This run uses the ASAP7 PDK with modified .lib files. The gates' delay, capacitance and power values were changed, so the results differ from those of the original ASAP7. The other PDK files (.lef, .gds, wire RC) are unchanged.

===== src/rtl/fifo_rr_arbiter_pkg.sv =====
`default_nettype none
// ============================================================================
// Module   : fifo_rr_arbiter_pkg
// Brief    : Shared FSM state encoding and source identifiers for the
//            lane-FIFO round-robin arbiter.
// Revision : 1.0 - initial release
// ============================================================================
package fifo_rr_arbiter_pkg;

  // Arbiter FSM states, encoding fixed so it can be probed in the lab
  typedef enum logic [1:0] {
    IDLE   = 2'd0,
    ACTIVE = 2'd1,
    HOLD   = 2'd2
  } arb_state_t;

  // Source identifiers carried alongside an in-flight pop
  localparam logic c_SRC_D0 = 1'b0;
  localparam logic c_SRC_D1 = 1'b1;

endpackage : fifo_rr_arbiter_pkg
`default_nettype wire


===== src/rtl/fifo_rr_arbiter_rr_grant.sv =====
`default_nettype none
// ============================================================================
// Module   : fifo_rr_arbiter_rr_grant
// Brief    : Two-way round-robin grant. A source is eligible when its FIFO is
//            non-empty and it was not popped last cycle (the empty flag lags
//            a pop by one cycle). Holds the preferred-source pointer.
// Revision : 1.0 - initial release
// ============================================================================
module fifo_rr_arbiter_rr_grant
  import fifo_rr_arbiter_pkg::*;
(
  input  logic clk,
  input  logic reset_L,
  input  logic i_init,
  input  logic i_enable,
  input  logic i_empty_d0,
  input  logic i_empty_d1,
  input  logic i_popped_d0,
  input  logic i_popped_d1,
  output logic o_grant_valid,
  output logic o_grant_src
);

  logic w_elig_d0;
  logic w_elig_d1;
  logic r_pref;

  assign w_elig_d0 = ~i_empty_d0 & ~i_popped_d0;
  assign w_elig_d1 = ~i_empty_d1 & ~i_popped_d1;

  // Pick a source: preferred one on contention, otherwise whichever is eligible
  always_comb begin
    o_grant_valid = 1'b0;
    o_grant_src   = c_SRC_D0;
    if (i_enable) begin
      if (w_elig_d0 && w_elig_d1) begin
        o_grant_valid = 1'b1;
        o_grant_src   = r_pref;
      end else if (w_elig_d0) begin
        o_grant_valid = 1'b1;
        o_grant_src   = c_SRC_D0;
      end else if (w_elig_d1) begin
        o_grant_valid = 1'b1;
        o_grant_src   = c_SRC_D1;
      end
    end
  end

  // Preference flips to the other source after every grant
  always_ff @(posedge clk or negedge reset_L) begin
    if (!reset_L) begin
      r_pref <= c_SRC_D0;
    end else if (!i_init) begin
      r_pref <= c_SRC_D0;
    end else if (o_grant_valid) begin
      r_pref <= ~o_grant_src;
    end
  end

endmodule : fifo_rr_arbiter_rr_grant
`default_nettype wire


===== src/rtl/fifo_rr_arbiter.sv =====
`default_nettype none
// ============================================================================
// Module   : fifo_rr_arbiter
// Brief    : Pops words from lane FIFOs D0/D1 under round-robin arbitration
//            and pushes them into the downstream FIFO. Pop-to-push latency is
//            two cycles; almost-full stops new pops while in-flight words
//            still land. Counts forwarded words per source and flags pushes
//            into a full downstream FIFO.
// Revision : 1.0 - initial release
// ============================================================================
module fifo_rr_arbiter
  import fifo_rr_arbiter_pkg::*;
#(
  parameter int DATA_WIDTH = 6,
  parameter int CNT_WIDTH  = 8
) (
  input  logic                  clk,
  input  logic                  reset_L,
  input  logic                  init,
  input  logic                  empty_D0,
  input  logic                  empty_D1,
  input  logic [DATA_WIDTH-1:0] data_in_D0,
  input  logic [DATA_WIDTH-1:0] data_in_D1,
  input  logic                  almost_full_down,
  input  logic                  full_down,
  output logic                  pop_D0,
  output logic                  pop_D1,
  output logic                  push_down,
  output logic [DATA_WIDTH-1:0] data_out,
  output logic [CNT_WIDTH-1:0]  cnt_D0,
  output logic [CNT_WIDTH-1:0]  cnt_D1,
  output logic                  idle,
  output logic                  error
);

  arb_state_t              r_state;
  logic                    r_pop_d0;
  logic                    r_pop_d1;
  logic                    r_s1_valid;   // FIFO is presenting the popped word
  logic                    r_s1_src;
  logic                    r_push;
  logic [DATA_WIDTH-1:0]   r_data;
  logic [CNT_WIDTH-1:0]    r_cnt_d0;
  logic [CNT_WIDTH-1:0]    r_cnt_d1;
  logic                    r_error;

  logic                    w_issue_en;
  logic                    w_grant_valid;
  logic                    w_grant_src;
  logic                    w_any_ready;
  logic                    w_pop_pending;

  assign w_any_ready   = ~empty_D0 | ~empty_D1;
  assign w_pop_pending = r_pop_d0 | r_pop_d1;
  // Never pop while almost-full so at most two words land after the flag rises
  assign w_issue_en    = (r_state == ACTIVE) && !almost_full_down;

  fifo_rr_arbiter_rr_grant u_rr_grant (
    .clk           (clk),
    .reset_L       (reset_L),
    .i_init        (init),
    .i_enable      (w_issue_en),
    .i_empty_d0    (empty_D0),
    .i_empty_d1    (empty_D1),
    .i_popped_d0   (r_pop_d0),
    .i_popped_d1   (r_pop_d1),
    .o_grant_valid (w_grant_valid),
    .o_grant_src   (w_grant_src)
  );

  // FSM and registered pop strobes
  always_ff @(posedge clk or negedge reset_L) begin
    if (!reset_L) begin
      r_state  <= IDLE;
      r_pop_d0 <= 1'b0;
      r_pop_d1 <= 1'b0;
    end else if (!init) begin
      r_state  <= IDLE;
      r_pop_d0 <= 1'b0;
      r_pop_d1 <= 1'b0;
    end else begin
      r_pop_d0 <= w_grant_valid && (w_grant_src == c_SRC_D0);
      r_pop_d1 <= w_grant_valid && (w_grant_src == c_SRC_D1);
      case (r_state)
        IDLE: begin
          if (w_any_ready && !almost_full_down) r_state <= ACTIVE;
        end
        ACTIVE: begin
          if (almost_full_down)
            r_state <= HOLD;
          else if (!w_any_ready && !w_pop_pending)
            r_state <= IDLE;
        end
        HOLD: begin
          if (!almost_full_down) r_state <= w_any_ready ? ACTIVE : IDLE;
        end
        default: r_state <= IDLE;
      endcase
    end
  end

  // Data pipeline: track the pop for one cycle, then capture and push
  always_ff @(posedge clk or negedge reset_L) begin
    if (!reset_L) begin
      r_s1_valid <= 1'b0;
      r_s1_src   <= c_SRC_D0;
      r_push     <= 1'b0;
      r_data     <= '0;
      r_cnt_d0   <= '0;
      r_cnt_d1   <= '0;
    end else if (!init) begin
      r_s1_valid <= 1'b0;
      r_s1_src   <= c_SRC_D0;
      r_push     <= 1'b0;
      r_data     <= '0;
      r_cnt_d0   <= '0;
      r_cnt_d1   <= '0;
    end else begin
      r_s1_valid <= r_pop_d0 | r_pop_d1;
      r_s1_src   <= r_pop_d1 ? c_SRC_D1 : c_SRC_D0;
      r_push     <= r_s1_valid;
      if (r_s1_valid) begin
        if (r_s1_src == c_SRC_D1) begin
          r_data   <= data_in_D1;
          r_cnt_d1 <= r_cnt_d1 + CNT_WIDTH'(1);
        end else begin
          r_data   <= data_in_D0;
          r_cnt_d0 <= r_cnt_d0 + CNT_WIDTH'(1);
        end
      end
    end
  end

  // Sticky overflow flag: a push was presented to a full downstream FIFO
  always_ff @(posedge clk or negedge reset_L) begin
    if (!reset_L) begin
      r_error <= 1'b0;
    end else if (!init) begin
      r_error <= 1'b0;
    end else if (r_push && full_down) begin
      r_error <= 1'b1;
    end
  end

  assign pop_D0    = r_pop_d0;
  assign pop_D1    = r_pop_d1;
  assign push_down = r_push;
  assign data_out  = r_data;
  assign cnt_D0    = r_cnt_d0;
  assign cnt_D1    = r_cnt_d1;
  assign error     = r_error;
  assign idle      = (r_state == IDLE) && !r_pop_d0 && !r_pop_d1 && !r_s1_valid;

endmodule : fifo_rr_arbiter
`default_nettype wire


===== config.mk =====
export PLATFORM = asap7
export DESIGN_NAME = fifo_rr_arbiter
export DESIGN_NICKNAME = d
export VERILOG_FILES = /design/src/rtl/fifo_rr_arbiter_pkg.sv /design/src/rtl/fifo_rr_arbiter_rr_grant.sv /design/src/rtl/fifo_rr_arbiter.sv
export SDC_FILE = /design/constraint.sdc
export NUM_CORES = 1
export LEC_CHECK = 0
export BUFFER_PORTS_ARGS = -buffer_cell BUFx4_ASAP7_75t_R
export CAP_MARGIN = 20
export CORE_AREA = 1 1 8.6 7
export CORNER = TC
export CTS_CLUSTER_SIZE = 30
export DETAILED_ROUTE_END_ITERATION = 7
export DIE_AREA = 0 0 9.6 8
export PLACE_DENSITY = 0.84
export SLEW_MARGIN = 5
export SYNTH_ARGS = -nofsm -noshare
export SYNTH_HDL_FRONTEND = slang
export SYNTH_SLANG_ARGS = --single-unit
export TC_NLDM_LIB_FILES = /design/modified/asap7sc7p5t_AO_RVT_TT_nldm_211120.lib /design/modified/asap7sc7p5t_INVBUF_RVT_TT_nldm_220122.lib /design/modified/asap7sc7p5t_OA_RVT_TT_nldm_211120.lib /design/modified/asap7sc7p5t_SIMPLE_RVT_TT_nldm_211120.lib /design/modified/asap7sc7p5t_SEQ_RVT_TT_nldm_220123.lib

===== constraint.sdc =====
# times in ps, capacitances in fF
create_clock -name clk -period 850 [get_ports clk]
set_input_delay 255 -clock clk [delete_from_list [all_inputs] [get_ports clk]]
set_output_delay 255 -clock clk [all_outputs]
set_load 1 [all_outputs]

===== asap7_excerpts/config.mk =====
# Excerpt of asap7/config.mk
# A value set with ?= is a default, which the design's own settings replace.
export DONT_USE_CELLS          = *x1p*_ASAP7* *xp*_ASAP7*
export DONT_USE_CELLS          += SDF* ICG*
export IO_PLACER_H             ?= M4
export IO_PLACER_V             ?= M5
export MIN_ROUTING_LAYER       ?= M2
export MIN_CLK_ROUTING_LAYER   ?= M4
export MAX_ROUTING_LAYER       ?= M7

===== asap7_excerpts/tech.lef =====
# Excerpt of asap7/lef/asap7_tech_1x_201209.lef
LAYER M1
  TYPE ROUTING ;
  DIRECTION VERTICAL ;
  PITCH 0.036 ;
  WIDTH 0.018 ;
END M1
LAYER M2
  TYPE ROUTING ;
  DIRECTION HORIZONTAL ;
  WIDTH 0.018 ;
  PITCH 0.045 0.036 ;
END M2
LAYER M3
  TYPE ROUTING ;
  DIRECTION VERTICAL ;
  PITCH 0.036 ;
  WIDTH 0.018 ;
END M3
LAYER M4
  TYPE ROUTING ;
  DIRECTION HORIZONTAL ;
  PITCH 0.048 ;
  WIDTH 0.024 ;
END M4
LAYER M5
  TYPE ROUTING ;
  DIRECTION VERTICAL ;
  PITCH 0.048 ;
  WIDTH 0.024 ;
END M5
LAYER M6
  TYPE ROUTING ;
  DIRECTION HORIZONTAL ;
  PITCH 0.064 ;
  WIDTH 0.032 ;
END M6
LAYER M7
  TYPE ROUTING ;
  DIRECTION VERTICAL ;
  PITCH 0.064 ;
  WIDTH 0.032 ;
  TYPE ROUTING ;
  DIRECTION VERTICAL ;
END M7
# Excerpt of asap7/lef/asap7sc7p5t_28_R_1x_220121a.lef
SITE asap7sc7p5t
  CLASS CORE ;
  SIZE 0.054 BY 0.270 ;
END asap7sc7p5t

===== asap7_excerpts/setRC.tcl =====
# Excerpt of asap7/setRC.tcl
# Resistance in kohm and capacitance in fF, per um of wire. Final timing uses extracted values instead.
set_layer_rc -layer M2 -resistance 4.62311E-02 -capacitance 1.84542E-01
set_layer_rc -layer M3 -resistance 3.63251E-02 -capacitance 1.53955E-01
set_layer_rc -layer M4 -resistance 2.03083E-02 -capacitance 1.89434E-01
set_layer_rc -layer M5 -resistance 1.93005E-02 -capacitance 1.71593E-01
set_layer_rc -layer M6 -resistance 1.18619E-02 -capacitance 1.76146E-01
set_layer_rc -layer M7 -resistance 1.25311E-02 -capacitance 1.47030E-01
set_wire_rc -signal -resistance 3.23151E-02 -capacitance 1.73323E-01
set_wire_rc -clock -resistance 5.13971E-02 -capacitance 1.44549E-01

===== asap7_excerpts/modified/cells.lib =====
/* modified .lib (not the original values) */
/* Excerpt of the modified library that the flow read. It holds, for a selection of cell families,
   the type with the most instances after synthesis of the first run. It also covers part of the
   worst setup path after synthesis of the first run. Delay tables are given for some arcs of that
   path, cut to the rows and columns near its slews and loads. The other tables are samples, cut to
   their first index points. Units and nominal conditions, the same in each file, are given once.
   Other cells, attributes and tables are omitted. */
/* /design/modified/asap7sc7p5t_AO_RVT_TT_nldm_211120.lib (modified) */
library (asap7sc7p5t_AO_RVT_TT_nldm_211120) {
  delay_model : table_lookup;
  capacitive_load_unit (1,ff);
  leakage_power_unit : "1pW";
  time_unit : "1ps";
  voltage_unit : "1V";
  nom_voltage : 0.7;
  lu_table_template (delay_template_7x7_x1) {
    variable_1 : input_net_transition;
    variable_2 : total_output_net_capacitance;
  }
  cell (AO21x1_ASAP7_75t_R) {
    area : 0.08748;
    leakage_power () {
      value : 69.1598;
    }
    pin (Y) {
      direction : output;
      function : "(A1 * A2) + (B)";
      max_capacitance : 46.08;
      timing () {
        related_pin : "A1";
        timing_sense : positive_unate;
        timing_type : combinational;
        cell_rise (delay_template_7x7_x1) {
          index_1 ("5, 10");
          index_2 ("0.72, 1.44, 2.88");
          values ( \
            "26.9256, 32.2104, 41.8134", \
            "28.7147, 33.997, 43.5912" \
          );
        }
      }
    }
    pin (A1) {
      direction : input;
      capacitance : 0.500422;
      rise_capacitance : 0.500422;
      fall_capacitance : 0.492731;
    }
    pin (A2) {
      direction : input;
      capacitance : 0.513018;
      rise_capacitance : 0.513018;
      fall_capacitance : 0.512649;
    }
    pin (B) {
      direction : input;
      capacitance : 0.513663;
      rise_capacitance : 0.508059;
      fall_capacitance : 0.513663;
    }
  }
}
/* /design/modified/asap7sc7p5t_INVBUF_RVT_TT_nldm_220122.lib (modified) */
library (asap7sc7p5t_INVBUF_RVT_TT_nldm_211120) {
  lu_table_template (delay_template_7x7_x1) {
    variable_1 : input_net_transition;
    variable_2 : total_output_net_capacitance;
  }
  power_lut_template (power_template_7x7_x1) {
    variable_1 : input_transition_time;
    variable_2 : total_output_net_capacitance;
  }
  cell (BUFx2_ASAP7_75t_R) {
    area : 0.0729;
    leakage_power () {
      value : 90.0412;
    }
    pin (Y) {
      direction : output;
      function : "A";
      max_capacitance : 92.16;
      timing () {
        related_pin : "A";
        timing_sense : positive_unate;
        timing_type : combinational;
        cell_rise (delay_template_7x7_x1) {
          index_1 ("40, 80");
          index_2 ("2.88, 5.76, 11.52");
          values ( \
            "44.6976, 53.457, 70.0947", \
            "55.4227, 64.2456, 80.9728" \
          );
        }
      }
      internal_power () {
        related_pin : "A";
        rise_power (power_template_7x7_x1) {
          index_1 ("5, 10, 20");
          index_2 ("1.44, 2.88, 5.76");
          values ( \
            "0.182483, 0.191209, 0.199089", \
            "0.178655, 0.186657, 0.195581", \
            "0.170689, 0.175797, 0.181527" \
          );
        }
      }
    }
    pin (A) {
      direction : input;
      capacitance : 0.55565;
      rise_capacitance : 0.55565;
      fall_capacitance : 0.555599;
    }
  }
  cell (INVx1_ASAP7_75t_R) {
    area : 0.04374;
    leakage_power () {
      value : 48.6009;
    }
    pin (Y) {
      direction : output;
      function : "!A";
      max_capacitance : 46.08;
      timing () {
        related_pin : "A";
        timing_sense : negative_unate;
        timing_type : combinational;
        cell_rise (delay_template_7x7_x1) {
          index_1 ("5, 10, 20");
          index_2 ("0.72, 1.44, 2.88");
          values ( \
            "9.67001, 13.7777, 21.8057", \
            "12.1791, 16.2623, 24.2381", \
            "16.2305, 21.376, 29.6304" \
          );
        }
      }
      internal_power () {
        related_pin : "A";
        rise_power (power_template_7x7_x1) {
          index_1 ("5, 10");
          index_2 ("0.72, 1.44, 2.88");
          values ( \
            "0.134949, 0.13848, 0.140866", \
            "0.129023, 0.132354, 0.133374" \
          );
        }
      }
    }
    pin (A) {
      direction : input;
      capacitance : 0.68812;
      rise_capacitance : 0.68812;
      fall_capacitance : 0.687808;
    }
  }
}
/* /design/modified/asap7sc7p5t_OA_RVT_TT_nldm_211120.lib (modified) */
library (asap7sc7p5t_OA_RVT_TT_nldm_211120) {
  lu_table_template (delay_template_7x7_x1) {
    variable_1 : input_net_transition;
    variable_2 : total_output_net_capacitance;
  }
  cell (OA211x2_ASAP7_75t_R) {
    area : 0.11664;
    leakage_power () {
      value : 74.4696;
    }
    pin (Y) {
      direction : output;
      function : "(A1 * B * C) + (A2 * B * C)";
      max_capacitance : 92.16;
      timing () {
        related_pin : "A1";
        timing_sense : positive_unate;
        timing_type : combinational;
        cell_rise (delay_template_7x7_x1) {
          index_1 ("5, 10, 20");
          index_2 ("1.44, 2.88, 5.76");
          values ( \
            "41.6787, 48.3117, 59.3861", \
            "43.911, 50.5523, 61.6136", \
            "48.8146, 55.4318, 66.4605" \
          );
        }
      }
    }
    pin (A1) {
      direction : input;
      capacitance : 0.522258;
      rise_capacitance : 0.516942;
      fall_capacitance : 0.522258;
    }
    pin (A2) {
      direction : input;
      capacitance : 0.553092;
      rise_capacitance : 0.552817;
      fall_capacitance : 0.553092;
    }
    pin (B) {
      direction : input;
      capacitance : 0.421379;
      rise_capacitance : 0.421379;
      fall_capacitance : 0.414677;
    }
    pin (C) {
      direction : input;
      capacitance : 0.432766;
      rise_capacitance : 0.432766;
      fall_capacitance : 0.423566;
    }
  }
}
/* /design/modified/asap7sc7p5t_SIMPLE_RVT_TT_nldm_211120.lib (modified) */
library (asap7sc7p5t_SIMPLE_RVT_TT_nldm_211120) {
  lu_table_template (delay_template_7x7_x1) {
    variable_1 : input_net_transition;
    variable_2 : total_output_net_capacitance;
  }
  cell (AND2x2_ASAP7_75t_R) {
    area : 0.08748;
    leakage_power () {
      value : 86.8759;
    }
    pin (Y) {
      direction : output;
      function : "(A * B)";
      max_capacitance : 92.16;
    }
    pin (A) {
      direction : input;
      capacitance : 0.362494;
      rise_capacitance : 0.362494;
      fall_capacitance : 0.352577;
    }
    pin (B) {
      direction : input;
      capacitance : 0.394741;
      rise_capacitance : 0.394519;
      fall_capacitance : 0.394741;
    }
  }
  cell (AND5x1_ASAP7_75t_R) {
    area : 0.11664;
    pin (Y) {
      direction : output;
      function : "(A * B * C * D * E)";
      max_capacitance : 368.64;
      timing () {
        related_pin : "B";
        timing_sense : positive_unate;
        timing_type : combinational;
        cell_rise (delay_template_7x7_x1) {
          index_1 ("40, 80");
          index_2 ("5.76, 11.52, 23.04");
          values ( \
            "93.5901, 127.497, 193.275", \
            "104.188, 138.41, 204.235" \
          );
        }
      }
    }
    pin (A) {
      direction : input;
      capacitance : 0.38659;
      rise_capacitance : 0.385157;
      fall_capacitance : 0.38659;
    }
    pin (B) {
      direction : input;
      capacitance : 0.350747;
      rise_capacitance : 0.350747;
      fall_capacitance : 0.342735;
    }
    pin (C) {
      direction : input;
      capacitance : 0.35005;
      rise_capacitance : 0.35005;
      fall_capacitance : 0.341164;
    }
    pin (D) {
      direction : input;
      capacitance : 0.35113;
      rise_capacitance : 0.35113;
      fall_capacitance : 0.34145;
    }
    pin (E) {
      direction : input;
      capacitance : 0.378768;
      rise_capacitance : 0.378768;
      fall_capacitance : 0.368336;
    }
  }
  cell (NAND2x1_ASAP7_75t_R) {
    area : 0.08748;
    leakage_power () {
      value : 52.9166;
    }
    pin (Y) {
      direction : output;
      function : "(!A) + (!B)";
      max_capacitance : 46.08;
      timing () {
        related_pin : "A";
        timing_sense : negative_unate;
        timing_type : combinational;
        cell_rise (delay_template_7x7_x1) {
          index_1 ("5, 10");
          index_2 ("0.72, 1.44, 2.88");
          values ( \
            "18.7826, 24.1478, 34.6123", \
            "21.8874, 27.4287, 37.8583" \
          );
        }
      }
    }
    pin (A) {
      direction : input;
      capacitance : 0.752539;
      rise_capacitance : 0.752539;
      fall_capacitance : 0.725018;
    }
    pin (B) {
      direction : input;
      capacitance : 0.752652;
      rise_capacitance : 0.751521;
      fall_capacitance : 0.752652;
    }
  }
  cell (NOR2x1_ASAP7_75t_R) {
    area : 0.08748;
    leakage_power () {
      value : 54.1614;
    }
    pin (Y) {
      direction : output;
      function : "(!A * !B)";
      max_capacitance : 46.08;
      timing () {
        related_pin : "A";
        timing_sense : negative_unate;
        timing_type : combinational;
        cell_rise (delay_template_7x7_x1) {
          index_1 ("5, 10, 20");
          index_2 ("0.72, 1.44, 2.88");
          values ( \
            "15.0987, 19.6631, 28.6548", \
            "17.5449, 22.1452, 31.1837", \
            "21.4286, 26.5476, 35.6346" \
          );
        }
      }
    }
    pin (A) {
      direction : input;
      capacitance : 1.16158;
      rise_capacitance : 1.11794;
      fall_capacitance : 1.16158;
    }
    pin (B) {
      direction : input;
      capacitance : 1.17993;
      rise_capacitance : 1.17993;
      fall_capacitance : 1.17706;
    }
  }
  cell (OR3x1_ASAP7_75t_R) {
    area : 0.08748;
    leakage_power () {
      value : 56.3083;
    }
    pin (Y) {
      direction : output;
      function : "(A) + (B) + (C)";
      max_capacitance : 46.08;
      timing () {
        related_pin : "A";
        timing_sense : positive_unate;
        timing_type : combinational;
        cell_rise (delay_template_7x7_x1) {
          index_1 ("5, 10");
          index_2 ("0.72, 1.44");
          values ( \
            "18.8927, 23.2383", \
            "21.2722, 25.6096" \
          );
        }
      }
    }
    pin (A) {
      direction : input;
      capacitance : 0.567849;
      rise_capacitance : 0.567849;
      fall_capacitance : 0.565836;
    }
    pin (B) {
      direction : input;
      capacitance : 0.53094;
      rise_capacitance : 0.520073;
      fall_capacitance : 0.53094;
    }
    pin (C) {
      direction : input;
      capacitance : 0.531214;
      rise_capacitance : 0.519334;
      fall_capacitance : 0.531214;
    }
  }
  cell (TIEHIx1_ASAP7_75t_R) {
    area : 0.04374;
    leakage_power () {
      value : 0.47349;
    }
    pin (H) {
      direction : output;
      function : "1";
    }
  }
  cell (XNOR2x1_ASAP7_75t_R) {
    area : 0.17496;
    leakage_power () {
      value : 185.878;
    }
    pin (Y) {
      direction : output;
      function : "(A * B) + (!A * !B)";
      max_capacitance : 46.08;
      timing () {
        related_pin : "A";
        timing_sense : positive_unate;
        timing_type : combinational;
        when : "B";
        cell_rise (delay_template_7x7_x1) {
          index_1 ("5, 10");
          index_2 ("0.72, 1.44, 2.88");
          values ( \
            "35.2616, 39.2367, 45.5796", \
            "37.8876, 41.6879, 48.1766" \
          );
        }
      }
    }
    pin (A) {
      direction : input;
      capacitance : 1.33721;
      rise_capacitance : 1.308;
      fall_capacitance : 1.33721;
    }
    pin (B) {
      direction : input;
      capacitance : 1.33439;
      rise_capacitance : 1.32479;
      fall_capacitance : 1.33439;
    }
  }
}
/* /design/modified/asap7sc7p5t_SEQ_RVT_TT_nldm_220123.lib (modified) */
library (asap7sc7p5t_SEQ_RVT_TT_nldm_220123) {
  lu_table_template (delay_template_7x7) {
    variable_1 : input_net_transition;
    variable_2 : total_output_net_capacitance;
  }
  power_lut_template (passive_power_template_7x1) {
    variable_1 : input_transition_time;
  }
  cell (DFFASRHQNx1_ASAP7_75t_R) {
    area : 0.37908;
    leakage_power () {
      value : 274.127;
    }
    pin (QN) {
      direction : output;
      function : "IQN";
      max_capacitance : 46.08;
      timing () {
        related_pin : "CLK";
        timing_sense : non_unate;
        timing_type : rising_edge;
        cell_rise (delay_template_7x7) {
          index_1 ("5, 10");
          index_2 ("1.44, 2.88, 5.76");
          values ( \
            "91.4856, 105.303, 128.156", \
            "94.2769, 108.103, 130.958" \
          );
        }
      }
    }
    pin (CLK) {
      direction : input;
      capacitance : 0.356432;
      rise_capacitance : 0.356432;
      fall_capacitance : 0.355044;
      internal_power () {
        when : "(!D * !RESETN * !SETN * !QN)";
        rise_power (passive_power_template_7x1) {
          index_1 ("5, 10");
          values ( \
            "0.331097, 0.327494" \
          );
        }
      }
    }
    pin (D) {
      direction : input;
      capacitance : 0.432493;
      rise_capacitance : 0.432493;
      fall_capacitance : 0.430241;
    }
    pin (RESETN) {
      direction : input;
      capacitance : 0.569638;
      rise_capacitance : 0.569638;
      fall_capacitance : 0.567739;
    }
    pin (SETN) {
      direction : input;
      capacitance : 0.831176;
      rise_capacitance : 0.829475;
      fall_capacitance : 0.831176;
    }
    ff (IQN,IQNN) {
      clear : "!SETN";
      clocked_on : "CLK";
      next_state : "!D";
      preset : "!RESETN";
    }
  }
}

# results with the modified .lib
Yosys cells after proc, flatten, opt, wreduce, memory -nomap -nowiden
Cells that the tools add are included.
{ "totals": {"reg_bits": 31, "latchBits": 0, "ramBits": 0, "romBits": 0, "in_bits": 19, "output_inout_bits": 27, "word_cells": 85, "mem_count": 0} }
{ "classes": {"add_sub_neg": 2, "n_mul": 0, "div_mod_pow": 0, "order_cmp": 0, "eq_ne": 10, "shifts": 0, "mux": 33, "n_bitwise": 9, "reduce_logical": 20} }
{ "ops": {"columns": ["op", "n"], "rows": [
  ["2-to-1 mux 8 bit", 6],
  ["2-to-1 mux 1 bit", 18],
  ["2-to-1 mux 6 bit", 3],
  ["adder 8 x 1 -> 8 bit (second input constant)", 2],
  ["logical AND 1 bit", 10],
  ["2-to-1 mux 2 bit", 5],
  ["inequality test 2 x 1 -> 1 bit (second input constant)", 4],
  ["zero test 1 bit", 6],
  ["inequality test 3 bit (second input constant)", 2],
  ["case mux 2 bit (3 select lines)", 1],
  ["NOT 1 bit", 5],
  ["inequality test 4 x 3 -> 1 bit (second input constant)", 1],
  ["AND reduction 2 bit", 2],
  ["AND reduction 3 bit", 1],
  ["AND 1 bit", 2],
  ["equality test 2 x 1 -> 1 bit (second input constant)", 1],
  ["equality test 2 bit (second input constant)", 1],
  ["zero test 2 bit", 1],
  ["inequality test 2 bit (second input constant)", 1],
  ["OR 1 bit", 2]
]} }

Logic depth before layout (Yosys ltp)
Gate-level depths: netlist of the first run.
{ "depth": {"ltp_word": 9, "ltp_mapped": 6, "mapped_depth_nobuf": 4} }

Cells and area by module
From an unflattened synthesis of the first run, not the netlist that was laid out.
{ "hier_totals": {"hier_cells": 190, "hier_area_um2": 25.136} }
{ "by_module_without_submodules": {"columns": ["module", "instances", "cells_each", "area_each_um2", "seq_area_each_um2"], "rows": [
  ["fifo_rr_arbiter", 1, 179, 23.751, 11.372],
  ["fifo_rr_arbiter_rr_grant", 1, 11, 1.385, 0.379]
]} }

Least setup slack after synthesis of the first run
OpenSTA, ideal clock, no wires.
{ "synth_timing": {"path_type": "reg2out", "startpoint": "reg r_s1_valid", "endpoint": "out idle", "arrival_time_ps": 268.3, "required_time_ps": 595.0, "slack_ps": 326.7, "stages_incl_launch_ff": 4, "path_buffers": 2, "path_cell_list": "DFFASRHQNx1 BUFx2 BUFx2 AND5x1"} }
{ "synth_between": {"elab_chain_cells": 2} }
{ "synth_rtl": {"columns": ["item", "line_no", "text"], "rows": [
  ["from (decl)", "fifo_rr_arbiter.sv:39", "logic r_s1_valid;"],
  ["from (signal assigned)", "fifo_rr_arbiter.sv:119", "r_s1_valid <= r_pop_d0 | r_pop_d1;"],
  ["zero test 1 bit", "fifo_rr_arbiter.sv:152", "assign idle = (r_state == IDLE) && !r_pop_d0 && !r_pop_d1 && !r_s1_valid;"],
  ["logical AND 1 bit", "fifo_rr_arbiter.sv:152", null],
  ["to (decl)", "fifo_rr_arbiter.sv:32", "output logic idle,"]
]} }
Every way passes these cells.

Worst setup path in the final report of the first run
{ "layout_timing": {"startpoint": "reg r_state[0]", "endpoint": "out idle"} }
{ "layout_between": {"elab_chain_cells": 4} }
{ "layout_rtl": {"columns": ["item", "line_no", "text"], "rows": [
  ["from (decl)", "fifo_rr_arbiter.sv:36", "arb_state_t r_state;"],
  ["from (signal assigned)", "fifo_rr_arbiter.sv:95", "if (!almost_full_down) r_state <= w_any_ready ? ACTIVE : IDLE;"],
  ["zero test 2 bit", "fifo_rr_arbiter.sv:152", null],
  ["logical AND 1 bit (3 in series)", "fifo_rr_arbiter.sv:152", null]
]} }
Every way passes these cells.

Use of the excerpt's cells after synthesis of the first run
{ "synth_cells_by_type": {"columns": ["cell", "n", "total_area_um2"], "rows": [
  ["INVx1", 33, 1.443],
  ["DFFASRHQNx1", 31, 11.751],
  ["BUFx2", 18, 1.312],
  ["AND2x2", 14, 1.225],
  ["AO21x1", 13, 1.137],
  ["NAND2x1", 12, 1.050],
  ["OR3x1", 7, 0.612],
  ["OA211x2", 6, 0.700],
  ["AND5x1", 4, 0.467],
  ["NOR2x1", 4, 0.350],
  ["XNOR2x1", 2, 0.350],
  ["TIEHIx1", 1, 0.044],
  ["types not in the excerpt (12)", 38, 3.980],
  ["all cells", 183, 24.422]
]} }

Worst setup path after synthesis of the first run, arc by arc
OpenSTA, ideal clock, no wires.
{ "synth_path_start": {"path_type": "reg2out", "launch_clk_at_ps": 0.0} }
{ "synth_path_arcs": {"columns": ["cell", "pins", "edges", "input_transition_ps", "output_load_fF", "cell_delay_ps", "t_out_ps"], "rows": [
  ["DFFASRHQNx1", "CLK to QN", "rise to rise", 0.0, 1.71, 91.3, 91.3],
  ["BUFx2", "A to Y", "rise to rise", 46.6, 6.12, 56.3, 147.6],
  ["BUFx2", "A to Y", "rise to rise", 44.8, 5.71, 54.6, 202.2],
  ["AND5x1", "B to Y", "rise to rise", 42.2, 1.00, 66.1, 268.3]
]} }
{ "synth_capture": {"arrival_time_ps": 268.3, "required_time_ps": 595.0, "slack_ps": 326.7} }

# results with the modified .lib
==> flow_summary_export.csv, run 1 <==
group,metric,value,unit
status,status,"finished clean",
floorplan,rows,21,
synth,yosys_warnings,1,
clock_tree,clk_latency,71,ps
place,gp_congestion,0.510,
timing,slew_headroom,0.602,
timing,rsz0062_at_grt,"false",
setup_path,path_buf_inv,1,
final_layout,area_growth,25.3,%
floorplan,die_w,9.60,um
grt,globalRouteTotalUtil,0.0708,
floorplan,design.portCount,46,
power_and_ir_drop,p_leak,17.3,nW
min_path,hp-class,"reg -> reg",
clock_tree,h-tree-depth,2,
floorplan,core,42.9,sq um
place,pre_cts_ws,285,ps
clock_tree,cts-root-buf,"BUFx2",
timing,fmax,1.77,GHz
flow_run,max_cap_viol_count,0,
final_layout,num_antenna_cells,0,
grt,grt_pass1_wl,703,um
timing,finalSetupViolCount,0,
synth,yosys-top-cells-area,"DFFASRHQNx1 (48%), INVx1 (5.9%), BUFx2 (5.4%)",
clock_tree,numClockSinks,31,
final_layout,finalNetCount,265,
place,place_hpwl,315,um
route,m2_length,163,um
synth,synth_ff_type,"DFFASRHQNx1",
timing,fin_crit,564,ps
setup_path,crit_arrival,309,ps
route,num_vias,1752,
floorplan,initial_utilization,0.570,
setup_path,critPathMaxFanout,5,
setup_path,slowest_stage,"DFFASRHQNx1",
final_layout,stdcell_count,287,
setup_path,cp-end-kind,"primary output",
synth,synth_common_cells,"INVx1 (33), DFFASRHQNx1 (31), BUFx2 (18)",
timing,tightest_slew,128,ps
setup_path,start_kind,"flip-flop",
setup_path,cp_slowest_stage_delay,124,ps
route,wl_per_cell,1.48,um
power_and_ir_drop,power.total,0.0571,mW
timing,layout_worst_path_cycle_share,0.663,
route,ant_nets,0,
setup_path,required,595,ps
grt,grt_max_degree,36,
clock_tree,cts_tree,"built",
floorplan,fp.dieH,8,um
clock_tree,cts-resized-gates,0,
clock_tree,cts.repair_timing.setup_buffer_count,0,
synth,seq_area_frac_synth,0.481,
power_and_ir_drop,peakVddDrop,0.000608,V
synth,syn_area_per_cell,0.133,sq um
synth,postSynthCellCount,183,
final_layout,n_fill_cell,231,
grt,grt_pass1_vias,1634,
synth,synth_seq_cells,31,
place,port-buffer-count,45,
route,drt_iter0_markers,24,
setup_path,crit_family,"flip-flops",
setup_path,path_class,"reg -> out",
grt,grt_overflow_total,0,
place,dp.cells,281,
timing,skew,4.93,ps
route,dr.pass1.iters,4,
timing,final.setup.tns,0,ps
synth,synth_area,24.4,sq um
synth,async_flop_share,1.00,
clock_tree,hold_buffers,0,
timing,finalHoldViolCount,0,
clock_tree,clk_path_buf_depth,2,
timing,worst_slack,286,ps
synth,synth_most_common_cell,"INVx1",
timing,final_max_slew_viol_count,0,
route,route.m3.wl,189,um
synth,yosysTopAreaCell,"DFFASRHQNx1",
floorplan,die_area,76.8,sq um
clock_tree,cts_buffers,5,
synth,synth_top_cell_area_share,0.481,
final_layout,drive_above_1_share,0.335,
route,routed_wl,426,um
route,m4WireLength,57,um
clock_tree,clk_pin_slew,33,ps
route,via_per_inst,6.10,
synth,ys_types,24,
setup_path,path_cells,"AND5x1, BUFx4",
power_and_ir_drop,power_density,1870,mW/mm^2
route,drcViolationCount,0,
==> power breakdown <==
part	switching (mW)	internal [mW]	total, mW
logic	0.00379	0.00462	0.00843
registers	0.000413	0.0297	0.0301
clock network	0.0111	0.00741	0.0185
==> routing by layer <==
metal	GRT usage	share of wire	vias up
M6	0	0	0
M3	0.124	0.44	117
M2	0.172	0.38	943
M4	0.0342	0.13	22
M5	0.0240	0.038	0
M7	0	0	-
M1	-	-	670
==> layout make-up <==
type                    count  area [sq um]  area share
flip-flops and latches     31          11.8       0.384
multi-input cells          98          9.70       0.317
repair buffers             46          4.68       0.153
inverters                  33          1.44      0.0472
tie cells                  31          1.36      0.0443
well taps                  42          1.22      0.0400
clock buffers               6         0.437      0.0143
==> state kept, by name, indices dropped and copies added, names as in the netlist <==
signal / count
u_rr_grant.r_pref: 1
data_out: 6
r_s1_src: 1
cnt_D0: 8
r_s1_valid: 1
error: 1
pop_D0: 1
cnt_D1: 8
pop_D1: 1
r_state: 2
push_down: 1
==> cells in the final DEF (no fill, tap or decap), types with 4 or more instances in the layout <==
master       instances
NAND2x1             12
BUFx2                6
OR4x1                6
AND5x1               4
OA211x2              6
OA21x2               4
AO21x1              13
NOR2x1               4
AND2x2              14
INVx1               33
TIEHIx1             31
BUFx4               45
AND3x1              14
OR3x1                7
DFFASRHQNx1         31
==> cells by family (layout without fill, tap and decap cells) <==
group / count (synthesis) / count (layout) / synth area share
buffers and inverters: 53 / 85 / 0.120
XOR/XNOR: 5 / 5 / 0.0340
AO/OA/AOI/OAI: 27 / 27 / 0.116
other: 1 / 31 / 0.00179
AND/OR/NAND/NOR: 66 / 66 / 0.247
flip-flops: 31 / 31 / 0.481
==> path summary, 6_finish.rpt <==
path / from / to / slack (ps) / depth (start not counted)
hold / removal: cnt_D0[5] / cnt_D0[5] / 101 / 1
setup reg to reg: r_s1_src / cnt_D0[7] / 400 / 4
hold reg to reg: cnt_D0[5] / cnt_D0[5] / 101 / 1
max in group asynchronous: reset_L / cnt_D0[4] / 634 / 1
min in group asynchronous: reset_L / cnt_D1[7] / 176 / 1
setup / recovery: r_state[0] / idle / 286 / 2
==> per-stage QoR <==
stage	instance area (sq um)	hold WS, ps	utilization
finish	30.6	101	0.714
global route	30.6	104	0.714
CTS	30.6	102	0.714
detailed placement	30.2	105	0.703
global placement	30.2	104	0.703
floorplan	25.7	99.4	-
No activity file was read; power rests on OpenSTA's default activity.
==> inputs of run 2 (changes only) <==
--- a/config.mk
+++ b/config.mk
@@ -7,12 +7,12 @@
 export LEC_CHECK = 0
 export BUFFER_PORTS_ARGS = -buffer_cell BUFx4_ASAP7_75t_R
 export CAP_MARGIN = 20
-export CORE_AREA = 1 1 8.6 7
+export CORE_AREA = 1 1 9.3 7.5
 export CORNER = TC
 export CTS_CLUSTER_SIZE = 30
 export DETAILED_ROUTE_END_ITERATION = 7
-export DIE_AREA = 0 0 9.6 8
-export PLACE_DENSITY = 0.84
+export DIE_AREA = 0 0 10.3 8.5
+export PLACE_DENSITY = 0.76
 export SLEW_MARGIN = 5
 export SYNTH_ARGS = -nofsm -noshare
 export SYNTH_HDL_FRONTEND = slang
==> constraint.sdc (replaced) <==
# times in ps, capacitances in fF
create_clock -name clk -period 450 [get_ports clk]
set_input_delay 135 -clock clk [delete_from_list [all_inputs] [get_ports clk]]
set_output_delay 135 -clock clk [all_outputs]
set_load 1 [all_outputs]
# results with the modified .lib
==> run 2 against run 1 <==
Power is 100% higher. Clock skew increased by 1.3 ps. First-iteration DRC count rose by 38%. Wire length up 6.3%. Combinational power is 99% higher. Non-clock buffer count is 7 higher. Via count is 2.1% lower. Core utilization is 9.9 points lower. Register-to-register slack got worse by 350 ps. Sequential power is 89% higher. Critical path depth unchanged. Worst hold slack worse by 46 ps. Critical path type unchanged. Critical endpoint unchanged.
==> flow_summary_export.csv, run 2 (synthesis gave the netlist of run 1 again) <==
group,metric,value,unit
floorplan,core,51.3,sq um
route,routed_wl,453,um
clock_tree,hold_buffers,0,
timing,final.setup.tns,0,ps
floorplan,initial_utilization,0.476,
setup_path,rrSetupSlack,47,ps
clock_tree,clk_latency,72,ps
grt,grt_pass1_wl,749,um
route,num_vias,1715,
clock_tree,cts-root-buf,"BUFx2",
floorplan,die_area,87.6,sq um
timing,skew,6.25,ps
route,wl_per_cell,1.51,um
setup_path,path_class,"reg -> out",
place,port-buffer-count,45,
floorplan,die_w,10.3,um
timing,finalHoldViolCount,0,
final_layout,num_antenna_cells,0,
timing,rsz0062_at_grt,"true",
final_layout,finalNetCount,272,
final_layout,final_common_cell,"BUFx4",
floorplan,design.portCount,46,
clock_tree,clk_pin_slew,35,ps
floorplan,fp.dieH,8.50,um
clock_tree,clk_path_buf_depth,2,
power_and_ir_drop,power_density,3690,mW/mm^2
final_layout,area_growth,29.1,%
timing,fmax,2.29,GHz
route,via_per_inst,5.72,
status,status,"finished clean",
grt,globalRouteTotalUtil,0.0671,
setup_path,required,315,ps
min_path,hp-class,"in -> async",
clock_tree,cts_tree,"built",
setup_path,cp-end-kind,"primary output",
clock_tree,numClockSinks,31,
final_layout,finish.utilization,0.614,
power_and_ir_drop,peakVddDrop,0.00135,V
setup_path,critPathMaxFanout,5,
grt,grt_pass1_vias,1614,
route,ant_nets,0,
place,gp_congestion,0.513,
flow_run,max_cap_viol_count,0,
timing,tightest_slew,108,ps
route,drt_iter0_markers,33,
route,dr.pass1.iters,4,
place,place_hpwl,343,um
clock_tree,cts_buffers,5,
setup_path,start_kind,"flip-flop",
timing,hold_slack,55.3,ps
final_layout,drive_above_1_share,0.358,
route,drcViolationCount,0,
final_layout,layout_common_cells,"BUFx4 (44), INVx1 (33), DFFASRHQNx1 (31), TIEHIx1 (31)",
timing,slew_headroom,0.664,
timing,fin_crit,436,ps
grt,grt_max_degree,32,
clock_tree,h-tree-depth,2,
timing,final_max_slew_viol_count,0,
grt,grt_overflow_total,0,
setup_path,crit_arrival,301,ps
timing,layout_worst_path_cycle_share,0.969,
timing,finalSetupViolCount,0,
floorplan,rows,23,
power_and_ir_drop,p_leak,18.3,nW
==> run 2: cell count changes in the layout (fill, tap and decap cells not counted), sizes merged <==
cell	delta
BUF	+9
==> run 2: worst paths after layout <==
check	from	cells past startpoint	to
hold / removal	reset_L	1	cnt_D1[5]
max in group asynchronous	reset_L	1	pop_D1
setup / recovery	r_state[0]	2	idle
min in group clk	almost_full_down	2	r_state[1]
hold reg to reg	cnt_D0[5]	1	cnt_D0[5]
setup reg to reg	r_s1_valid	5	cnt_D0[3]
==> run 2: final cells by class <==
cell class / instances / area (sq um)
fillers: 307 / 19.8
flip-flops and latches: 31 / 11.8
multi-input cells: 98 / 9.70
repair buffers: 53 / 5.31
inverters: 33 / 1.44
tie cells: 31 / 1.36
well taps: 46 / 1.34
clock buffers: 8 / 0.627
==> run 2: stage by stage <==
step | cell area [sq um] | power, mW | worst slack [ps] | std cells
floorplan | 25.7 | 0.0678 | 46.7 | 213
global placement | 30.6 | 0.0751 | 41.9 | 289
detailed placement | 30.6 | 0.0753 | 40.6 | 289
CTS | 31.2 | 0.117 | 1.43 | 297
global route | 31.5 | 0.121 | -0.116 | 300
finish | 31.5 | 0.116 | 14.0 | 300
==> run 2: layer usage <==
layer	up-vias	global-route usage	routed length [um]
M7	-	0	0
M6	0	0	0
M2	876	0.167	187
M4	19	0.0290	61
M1	687	-	-
M5	0	0.0214	13
M3	133	0.113	192
==> run 2: power breakdown <==
group / switching (mW) / internal (mW)
registers: 0.000755 / 0.0560
clock network: 0.0222 / 0.0204
logic: 0.00741 / 0.00939
total: 0.0304 / 0.0858
==> run 2: critical path: stages (launching register included) <==
cell and delay, ps:
DFFASRHQNx1 123, AND5x1 75, BUFx4f 33
==> run 2: repair_timing <==
| item | 4_1_cts | 5_1_grt |
|---|---|---|
| gates resized for setup | 0 | 1 |
| setup endpoints to repair | 0 | 2 |
| setup buffers | 0 | 3 |
==> inputs of run 3 (changes only) <==
--- a/config.mk
+++ b/config.mk
@@ -7,11 +7,11 @@
 export LEC_CHECK = 0
 export BUFFER_PORTS_ARGS = -buffer_cell BUFx4_ASAP7_75t_R
 export CAP_MARGIN = 20
-export CORE_AREA = 1 1 9.3 7.5
+export CORE_AREA = 1.5 1.5 9.8 8
 export CORNER = TC
 export CTS_CLUSTER_SIZE = 30
 export DETAILED_ROUTE_END_ITERATION = 7
-export DIE_AREA = 0 0 10.3 8.5
+export DIE_AREA = 0 0 11.3 9.5
 export PLACE_DENSITY = 0.76
 export SLEW_MARGIN = 5
 export SYNTH_ARGS = -nofsm -noshare
# results with the modified .lib
==> run 3 against run 2 <==
Highest routed layer unchanged. Wire length increased by 2.2%. Setup slack gained 1.6 ps. Fmax up 0.36%. Final cell count fell by 0.67%. Clock skew shrank 1.0 ps. Largest power group unchanged. Sequential share of layout area grew 0.21 points.
==> flow_summary_export.csv, run 3 (synthesis gave the netlist of run 1 again) <==
group,metric,value,unit
status,status,"finished clean",
grt,grt_pass1_vias,1550,
final_layout,finish.utilization,0.611,
place,port-buffer-count,45,
timing,skew,5.25,ps
clock_tree,clk_pin_slew,35,ps
grt,grt_max_degree,32,
final_layout,finalNetCount,270,
floorplan,core,51.3,sq um
route,routed_wl,463,um
route,m4WireLength,65,um
setup_path,worstRegToRegCells,5,
setup_path,path_buf_inv,1,
timing,finalHoldViolCount,0,
setup_path,start_kind,"flip-flop",
setup_path,slowest_stage,"DFFASRHQNx1",
place,post_dp_cell_area,30.5,sq um
floorplan,rows,23,
final_layout,layout_common_cells,"BUFx4 (44), INVx1 (33), DFFASRHQNx1 (31), TIEHIx1 (31)",
floorplan,fp.dieH,9.50,um
route,m2_length,187,um
timing,layout_worst_path_cycle_share,0.965,
setup_path,cp_slowest_stage_delay,121,ps
clock_tree,clk_path_buf_depth,2,
setup_path,crit_arrival,299,ps
floorplan,die_w,11.3,um
grt,globalRouteTotalUtil,0.0535,
timing,final.setup.tns,0,ps
final_layout,n_fill_cell,313,
clock_tree,clk_latency,72,ps
clock_tree,cts_tree,"built",
place,gp_congestion,0.484,
grt,grt_overflow_total,0,
min_path,hp-class,"in -> async",
grt,grt_pass1_wl,736,um
final_layout,register_area,11.8,sq um
clock_tree,hold_buffers,0,
setup_path,critPathMaxFanout,5,
setup_path,required,315,ps
route,route.m3.wl,195,um
clock_tree,numClockSinks,31,
timing,final_max_slew_viol_count,0,
power_and_ir_drop,power.total,0.117,mW
setup_path,path_cells,"AND5x1, BUFx4f",
timing,fin_crit,434,ps
timing,fmax,2.30,GHz
place,place_hpwl,359,um
power_and_ir_drop,peakVddDrop,0.00136,V
setup_path,path_class,"reg -> out",
route,ant_nets,0,
clock_tree,cts_buffers,5,
floorplan,die_area,107,sq um
route,drt_iter0_markers,27,
power_and_ir_drop,power_density,3720,mW/mm^2
floorplan,design.portCount,46,
timing,slew_headroom,0.722,
floorplan,initial_utilization,0.476,
final_layout,drive_above_1_share,0.353,
route,via_per_inst,5.93,
timing,hold_slack,53.9,ps
clock_tree,h-tree-depth,2,
route,drcViolationCount,0,
clock_tree,cts-root-buf,"BUFx2",
route,wl_per_cell,1.55,um
setup_path,crit_family,"flip-flops",
final_layout,multi_input_area,9.70,sq um
setup_path,cp-end-kind,"primary output",
route,dr.pass1.iters,4,
timing,finalSetupViolCount,0,
final_layout,num_antenna_cells,0,
final_layout,final_common_cell,"BUFx4",
flow_run,max_cap_viol_count,0,
final_layout,stdcell_area,31.3,sq um
timing,rsz0062_at_grt,"false",
setup_path,cp.depth,2,
timing,tightest_slew,89.1,ps
power_and_ir_drop,p_leak,18.0,nW
final_layout,area_growth,28.4,%
route,num_vias,1767,
==> run 3: changes by cell type in the layout (fill, tap and decap cells not counted) <==
| cell | before | now |
|---|---|---|
| BUFx3 | 8 | 6 |
==> run 3: final cells by class <==
| class | instances | share of cell area |
|---|---|---|
| Tap cell | 46 | 0.0428 |
| Tie cell | 31 | 0.0433 |
| Timing Repair Buffer | 51 | 0.164 |
| Inverter | 33 | 0.0460 |
| Multi-Input combinational cell | 98 | 0.309 |
| Clock buffer | 8 | 0.0200 |
| Sequential cell | 31 | 0.375 |
==> run 3: routing by layer <==
| metal | share of wire | GRT usage |
|---|---|---|
| M6 | 0 | 0 |
| M4 | 0.14 | 0.0258 |
| M7 | 0 | 0 |
| M3 | 0.42 | 0.0910 |
| M5 | 0.030 | 0.0171 |
| M2 | 0.40 | 0.130 |
==> run 3: what timing repair did <==
action,4_1_cts,5_1_grt
resized for setup,0,1
endpoints found under the hold margin,0,0
endpoints found under the setup margin,0,1
setup buffers,0,2
==> run 3: final timing paths <==
kind / startpoint / endpoint / slack (ps)
max in group asynchronous: reset_L / cnt_D0[5] / 357
worst min-delay path: reset_L / data_out[1] / 54
min in group clk: almost_full_down / r_state[1] / 88
worst min register to register: cnt_D0[5] / cnt_D0[5] / 103
worst max register to register: r_s1_valid / cnt_D0[3] / 54
worst max-delay path: r_state[1] / idle / 16
==> run 3: per-stage QoR <==
step,setup slack (ps),instances
2_1_floorplan,46.7,213
3_3_place_gp,45.9,288
3_5_place_dp,44.3,288
4_1_cts,1.80,296
5_1_grt,1.72,298
6_report,15.6,298
==> run 3: where the power goes <==
group          internal (mW)  leakage (nW)  switching, mW
logic                0.00929          13.5        0.00736
clock network         0.0204         0.405         0.0228
registers             0.0560          4.16       0.000721
